$ cat src/rtl/serial_sub_if.sv
// serial_sub_if: operand/result valid-ready bus plus serial probe for the bit-serial subtractor
interface serial_sub_if #(parameter int WIDTH = 8);
  logic             in_valid;
  logic             in_ready;
  logic [WIDTH-1:0] a;
  logic [WIDTH-1:0] b;
  logic             bin;
  logic             out_valid;
  logic             out_ready;
  logic [WIDTH-1:0] diff;
  logic             bout;
  logic             diff_bit;
  logic             diff_bit_valid;
  modport master (
    output in_valid, a, b, bin, out_ready,
    input  in_ready, out_valid, diff, bout, diff_bit, diff_bit_valid
  );
  modport slave (
    input  in_valid, a, b, bin, out_ready,
    output in_ready, out_valid, diff, bout, diff_bit, diff_bit_valid
  );
endinterface

$ cat src/rtl/serial_sub_unit.sv
// serial_sub_unit: bit-serial ripple subtractor, one bit per clock LSB first through a single borrow flop
module serial_sub_unit #(
  parameter int WIDTH = 8
) (
  input logic clk,
  input logic rst,
  serial_sub_if.slave bus
);
  localparam int CW = $clog2(WIDTH + 1);
  typedef enum logic [1:0] {IDLE, RUN, DONE} state_t;
  state_t           state;
  logic [WIDTH-1:0] a_sh;
  logic [WIDTH-1:0] b_sh;
  logic             brw;
  logic [CW-1:0]    cnt;
  logic             x;
  logic             y;
  logic             d;
  logic             nb;
  logic [WIDTH:0]   cat;
  assign x   = a_sh[0];
  assign y   = b_sh[0];
  assign d   = x ^ y ^ brw;
  assign nb  = (~x & y) | (~(x ^ y) & brw);
  // new bit enters at the MSB; slicing the concatenation keeps WIDTH=1 legal
  assign cat = {d, bus.diff};
  assign bus.diff_bit       = (state == RUN) & d;
  assign bus.diff_bit_valid = state == RUN;
  always_ff @(posedge clk) begin
    if (rst) begin
      state         <= IDLE;
      bus.in_ready  <= 1'b1;
      bus.out_valid <= 1'b0;
      bus.diff      <= '0;
      bus.bout      <= 1'b0;
      a_sh          <= '0;
      b_sh          <= '0;
      brw           <= 1'b0;
      cnt           <= '0;
    end else if (state == IDLE) begin
      if (bus.in_valid) begin
        a_sh         <= bus.a;
        b_sh         <= bus.b;
        brw          <= bus.bin;
        cnt          <= '0;
        bus.in_ready <= 1'b0;
        state        <= RUN;
      end
    end else if (state == RUN) begin
      brw      <= nb;
      bus.diff <= cat[WIDTH:1];
      a_sh     <= a_sh >> 1;
      b_sh     <= b_sh >> 1;
      cnt      <= cnt + CW'(1);
      if (cnt == CW'(WIDTH - 1)) begin
        bus.out_valid <= 1'b1;
        bus.bout      <= nb;
        state         <= DONE;
      end
    end else if (bus.out_ready) begin
      bus.out_valid <= 1'b0;
      bus.in_ready  <= 1'b1;
      state         <= IDLE;
    end
  end
endmodule

$ cat src/flat_wrapper.sv
// flat-port wrapper written by rule: the top's interface ports become plain ports
module serial_sub_unit_flat 
#(
  parameter int WIDTH = 8
)
  (clk, rst, bus_in_valid, bus_a, bus_b, bus_bin, bus_out_ready, bus_in_ready, bus_out_valid, bus_diff, bus_bout, bus_diff_bit, bus_diff_bit_valid);
  serial_sub_if #(.WIDTH(WIDTH)) bus_i ();
  input logic clk;
  input logic rst;
  input wire logic [$bits(bus_i.in_valid)-1:0] bus_in_valid;
  input wire logic [$bits(bus_i.a)-1:0] bus_a;
  input wire logic [$bits(bus_i.b)-1:0] bus_b;
  input wire logic [$bits(bus_i.bin)-1:0] bus_bin;
  input wire logic [$bits(bus_i.out_ready)-1:0] bus_out_ready;
  output wire logic [$bits(bus_i.in_ready)-1:0] bus_in_ready;
  output wire logic [$bits(bus_i.out_valid)-1:0] bus_out_valid;
  output wire logic [$bits(bus_i.diff)-1:0] bus_diff;
  output wire logic [$bits(bus_i.bout)-1:0] bus_bout;
  output wire logic [$bits(bus_i.diff_bit)-1:0] bus_diff_bit;
  output wire logic [$bits(bus_i.diff_bit_valid)-1:0] bus_diff_bit_valid;
  assign bus_i.in_valid = bus_in_valid;
  assign bus_i.a = bus_a;
  assign bus_i.b = bus_b;
  assign bus_i.bin = bus_bin;
  assign bus_i.out_ready = bus_out_ready;
  assign bus_in_ready = bus_i.in_ready;
  assign bus_out_valid = bus_i.out_valid;
  assign bus_diff = bus_i.diff;
  assign bus_bout = bus_i.bout;
  assign bus_diff_bit = bus_i.diff_bit;
  assign bus_diff_bit_valid = bus_i.diff_bit_valid;
  serial_sub_unit #(.WIDTH(WIDTH)) u_core (.clk(clk), .rst(rst), .bus(bus_i));
endmodule
$ cat config.mk
export PLATFORM = ihp-sg13g2
export DESIGN_NAME = serial_sub_unit_flat
export DESIGN_NICKNAME = d
export VERILOG_FILES = /design/src/rtl/serial_sub_if.sv /design/src/rtl/serial_sub_unit.sv /design/src/flat_wrapper.sv
export SDC_FILE = /design/constraint.sdc
export NUM_CORES = 1
export LEC_CHECK = 0
export BUFFER_PORTS_ARGS = -buffer_cell sg13g2_buf_2
export CAP_MARGIN = 10
export CELL_PAD_IN_SITES_DETAIL_PLACEMENT = 2
export CELL_PAD_IN_SITES_GLOBAL_PLACEMENT = 2
export CORE_MARGIN = 22
export CORE_UTILIZATION = 30
export CTS_BUF_LIST = sg13g2_buf_2
export DETAILED_ROUTE_END_ITERATION = 10
export PLACE_DENSITY_LB_ADDON = 0.15
export SKIP_LAST_GASP = 1
export SLEW_MARGIN = 25
export SYNTH_ARGS = -nofsm -noshare
export SYNTH_HDL_FRONTEND = slang
export SYNTH_SLANG_ARGS = --single-unit
$ cat constraint.sdc
create_clock -name clk -period 1.7 [get_ports clk]
set_input_delay 0.17 -clock clk [delete_from_list [all_inputs] [get_ports clk]]
set_output_delay 0.17 -clock clk [all_outputs]
set_load 0.005 [all_outputs]
[Word level (Yosys, flattened, before mapping)]
Index checks and enable logic that the tools add are counted.
Widths: inputs -> output; s select.
Operators by class
  shift-type cells: 0
  reductions and logical operators: 11
  multipliers: 0
  magnitude comparators: 0
  divide/modulo/power cells: 0
  equality and inequality tests: 6
  add/subtract/negate cells: 1
  multiplexer cells: 24
  bitwise operators: 9
Operators by type and width (number)
  $mux 8: 6
  $mux 4: 3
  $reduce_and 3->1: 4
  $mux 1: 10
  $mux 2: 5
  $reduce_bool 2->1: 3
  $add 4x1->4 const B: 1
  $eq 4x3->1 const B: 1
  $ne 2x1->1 const B: 2
  $reduce_and 2->1: 2
  $and 1x1->1: 3
  $ne 3x1->1 const B: 1
  $not 1->1: 3
  $reduce_bool 3->1: 1
  $eq 2x1->1 const B: 1
  $logic_not 2->1: 1
  $ne 2x2->1 const B: 1
  $xor 1x1->1: 2
  $or 1x1->1: 1
Storage, ports and cells
  output and inout port bits: 13
  bits in registers: 34
  RAM bits: 0
  word-level logic and storage cells: 60
  ROM bits: 0
  input bits: 21
  bits in latches: 0
  memories kept: 0

[Logic depth before layout (Yosys ltp)]
  depth in word-level cells: 6
  mapped depth: 7

[Worst setup path after synthesis]
No wires, ideal clock.
  path kind: flip-flop to flip-flop
  start: register u_core.state[0]
  end: register u_core.bus.bout (netlist name)
  setup slack: 0.806 ns
  data arrival time: 0.769 ns
  cell stages (with the launch flop): 8
  setup time: 0.124 ns
  period minus slack after synthesis: 0.894 ns
  buffers on the path: 2
  cells stage by stage: dfrbpq_1 > buf_4 > nand2b_1 > buf_4 > inv_2 > nand3_1 > or2_1 > a21oi_2
On the way
  cells in the longest elaborated chain, start to end: 3
Ends and longest elaborated chain
  start: declaration: RTL line serial_sub_unit.sv:11  | state_t state;
  start signal: assignment: RTL line serial_sub_unit.sv:31  | state <= IDLE;
  start signal: assignment: RTL line serial_sub_unit.sv:47  | state <= RUN;
  start signal: assignment: RTL line serial_sub_unit.sv:58  | state <= DONE;
  $logic_not 2->1: RTL line serial_sub_unit.sv:40  | end else if (state == IDLE) begin
  $not 1->1 (no source line)
  $reduce_and 3->1 (no source line) (*)
Mark *: on every way between the ends. The rest lies on a longest branch, timed or not.
A chain may end at the register's enable or synchronous reset.

[Worst setup path after layout]
  start: register u_core.state[1]
  end: register u_core.a_sh[4]
On the way
  cells in the longest elaborated chain, start to end: 3
Ends and longest elaborated chain
  $eq 2x1->1 or $logic_not 2->1 (tied branches): RTL line serial_sub_unit.sv:49, serial_sub_unit.sv:40
  $reduce_bool 2->1 (no source line) or $ne 2x2->1 (tied branches)
  $reduce_and 2->1 (no source line)
  end signal: assignment: RTL line serial_sub_unit.sv:42  | a_sh <= bus.a;
  end signal: assignment: RTL line serial_sub_unit.sv:52  | a_sh <= a_sh >> 1;
  end: declaration: RTL line serial_sub_unit.sv:12  | logic [WIDTH-1:0] a_sh;
Parallel ways exist; a longest one is shown, timed or not.

==> run summary <==
critical hold path startpoint: rst
static leakage: 0.420 uW
CP cell instances: buf_1 > buf_1 > buf_1 > buf_1 > nand2b_1 > o21ai_1 > nor3_1
wire per inst: 25.4 um
Worst R2R Setup Slack: 0.46 ns
number of diodes: 0
fin. max-slew vios: 0
synth top area cells: dfrbpq_1 52%, o21ai_1 8.5%, a21oi_1 5.1%, nand2b_1 5.1%, nand2_1 4.3%
largest net degree at the start of global routing: 9
power consumption: 1630 uW
worst rel slew slack: 88.4%
Buf/Inv on CP: 4
setup ws final: 0.457 ns
n_taps: 0
CP max stage cell: dfrbpq_1
Die ar.: 21700 um2
cell family with most CP delay: buffers and inverters
Worst VDD drop: 3.58 mV
multi-input logic area: 1330 um2
Die W: 147 um
drt first pass iters: 4
R2R depth: 7
routability cong.: 0.489
vias in the first global route: 1695
Die Ht: 147 um
Port Buffers: 33
GRT Resource Usage Total: 4.85%
global-route wire length before repair: 11.5 mm
post-route ant nets: 0
top layer in use: Metal4
# H-tree levels: 3
Fmax achieved: 804 MHz
post-cts repair resize count: 0
CTS Sinks: 34
Area Growth Syn to Fin: 20.0%
YS warnings: 1
final setup fails: 0
synthesized area: 3210 um2
CP Data Arrival Time: 1.37 ns
Least-Margin Pin Slew: 0.290 ns
most common flop cell mapped by yosys: dfrbpq_1
Clock Root Buffer: buf_2
status: complete, no violations
Top cell by count, worst path: buf_1
placed cell areas: 3730 um2
cts hold-fix bufs: 0
clock slew at reported path FFs: 0.07 ns
critical path class: flip-flop to flip-flop
Cell Pwr Density: 425 nW/um2
CTS Buf Count: 9
Iter 0 DRT Violations: 82
Post-DP HPWL: 5.71 mm
dpl ws: 0.466 ns
Via Count: 1542
maxcap violations: 0
FP Rows: 27
RSZ-0062 raised after global routing: no
Final Instance Area: 3850 um2
capturing point of the worst reg2reg path: u_core.a_sh[4]
most common cell in the netlist: dfrbpq_1
Metal3 WL: 3.16 mm
top cell type's share of synthesized area: 52.0%
worst skew pair latency: 0.26 ns
share of post-route cells with drive strength above 1: 15.6%
Fin Setup TNS: 0 ns
Sequential Area: 1670 um2
filler cell count: 751
syn_area_per_cell: 15.6 um2
Vias/cell: 5.34
sequential fraction of the synthesis area: 52.0%
Largest stage delay, worst path: 0.23 ns
initial antenna violation count: 0
CP Launch Type: flip-flop
wl on Metal2: 4.19 mm
Yosys reg bits: 34
# Post-CTS Setup Buffers: 0
Max FO, Critical Path: 7
post-synthesis cell type count: 24
Hold Path End: u_core.cnt[2]
Core Area: 10500 um2
WL final: 7.35 mm
max-fanout violation count: 0
CTS max path bufs: 2
total grt overflow: 0
cell count after synthesis: 206
reg2reg start: u_core.state[1]
# IOs: 34
Final Hold Fails: 0
Synth area leader: dfrbpq_1
Critical Path End Type: flip-flop
Period minus WS final: 1.24 ns
TritonCTS clock tree: done
Nets: 306
worst hold path depth: 2
final cycle utilization of the critical path: 73.1%
top post-synthesis cells by count: 34 x dfrbpq_1, 30 x o21ai_1, 19 x nand2_1
Setup Skew: 0.00934 ns
critical path required time: 1.83 ns
DRC Markers: 0
DR WL Metal4: 7 um
Hold Path Class: input pin to flip-flop
Initial Utilization: 30.4%
worst reg2reg max path, delay by kind of cell (launching register included):
kind,cells,stage delay [ns]
AND/OR/NAND/NOR,2,0.14
AO/OA/AOI/OAI,1,0.05
buffers and inverters,4,0.70
flip-flops,1,0.23
how the worst max path moves through the flow:
stage / startpoint / to / cells past startpoint
final: u_core.state[1] / u_core.a_sh[4] / 7
after global routing: u_core.state[1] / u_core.a_sh[4] / 7
after CTS: u_core.state[1] / u_core.a_sh[4] / 7
after detailed placement: u_core.state[1] / u_core.a_sh[4] / 7
after global placement: u_core.state[1] / u_core.a_sh[0] / 7
after floorplan: u_core.state[0] / u_core.bus.bout / 7
placed cells by master, fill, tap and decap left out, drive strengths merged:
| master | count |
|---|---|
| nand3 | 4 |
| a221oi | 4 |
| or2 | 2 |
| nor3 | 10 |
| a22oi | 3 |
| dfrbpq | 34 |
| o21ai | 30 |
| nand2 | 19 |
| nor4 | 2 |
| nor2b | 4 |
| and3 | 8 |
| a21oi | 19 |
| tiehi | 34 |
| nand2b | 19 |
| inv | 19 |
| and2 | 2 |
| nor2 | 15 |
| buf | 58 |
| xnor2 | 3 |
power breakdown:
group,switching (uW),internal (uW)
clock network,200,115
logic,93.9,73.6
registers,23.5,1130
through the flow:
| stage | util, % | std cells | hold slack, ns |
|---|---|---|---|
| floorplan | - | 239 | 0.265 |
| global placement | 35.4 | 274 | 0.285 |
| detailed placement | 35.4 | 274 | 0.291 |
| CTS | 36.5 | 289 | 0.0905 |
| global route | 36.5 | 289 | 0.0734 |
| finish | 36.5 | 289 | 0.0993 |
flip-flops by register name, indices dropped and copies added (netlist names):
name                  flops
u_core.cnt                4
u_core.brw                1
u_core.a_sh               8
u_core.b_sh               8
u_core.bus.in_ready       1
u_core.bus.bout           1
u_core.state              2
u_core.bus.diff           8
u_core.bus.out_valid      1
routing by layer:
layer   GRT usage [%]  vias to the layer above
Metal3           7.05                        4
Metal4              0                        0
Metal1              -                      847
Metal5              0                        -
Metal2           13.1                      691
final cells by class:
| cell class | count | share of cell area, % |
|---|---|---|
| Tie cell | 34 | 6.42 |
| Sequential cell | 34 | 43.3 |
| Clock inverter | 6 | 0.849 |
| Timing Repair Buffer | 49 | 10.8 |
| Clock buffer | 9 | 2.12 |
| Multi-Input combinational cell | 144 | 34.6 |
| Inverter | 13 | 1.89 |
logic make-up after synthesis:
kind of cell / after synthesis / synth area share (%)
buf+inv: 27 / 6.28
flops: 34 / 52.0
xor+xnor: 3 / 1.36
simple gates: 85 / 23.3
compound gates: 56 / 16.9
other cells: 1 / 0.226
No activity file was read; power rests on OpenSTA's default activity.
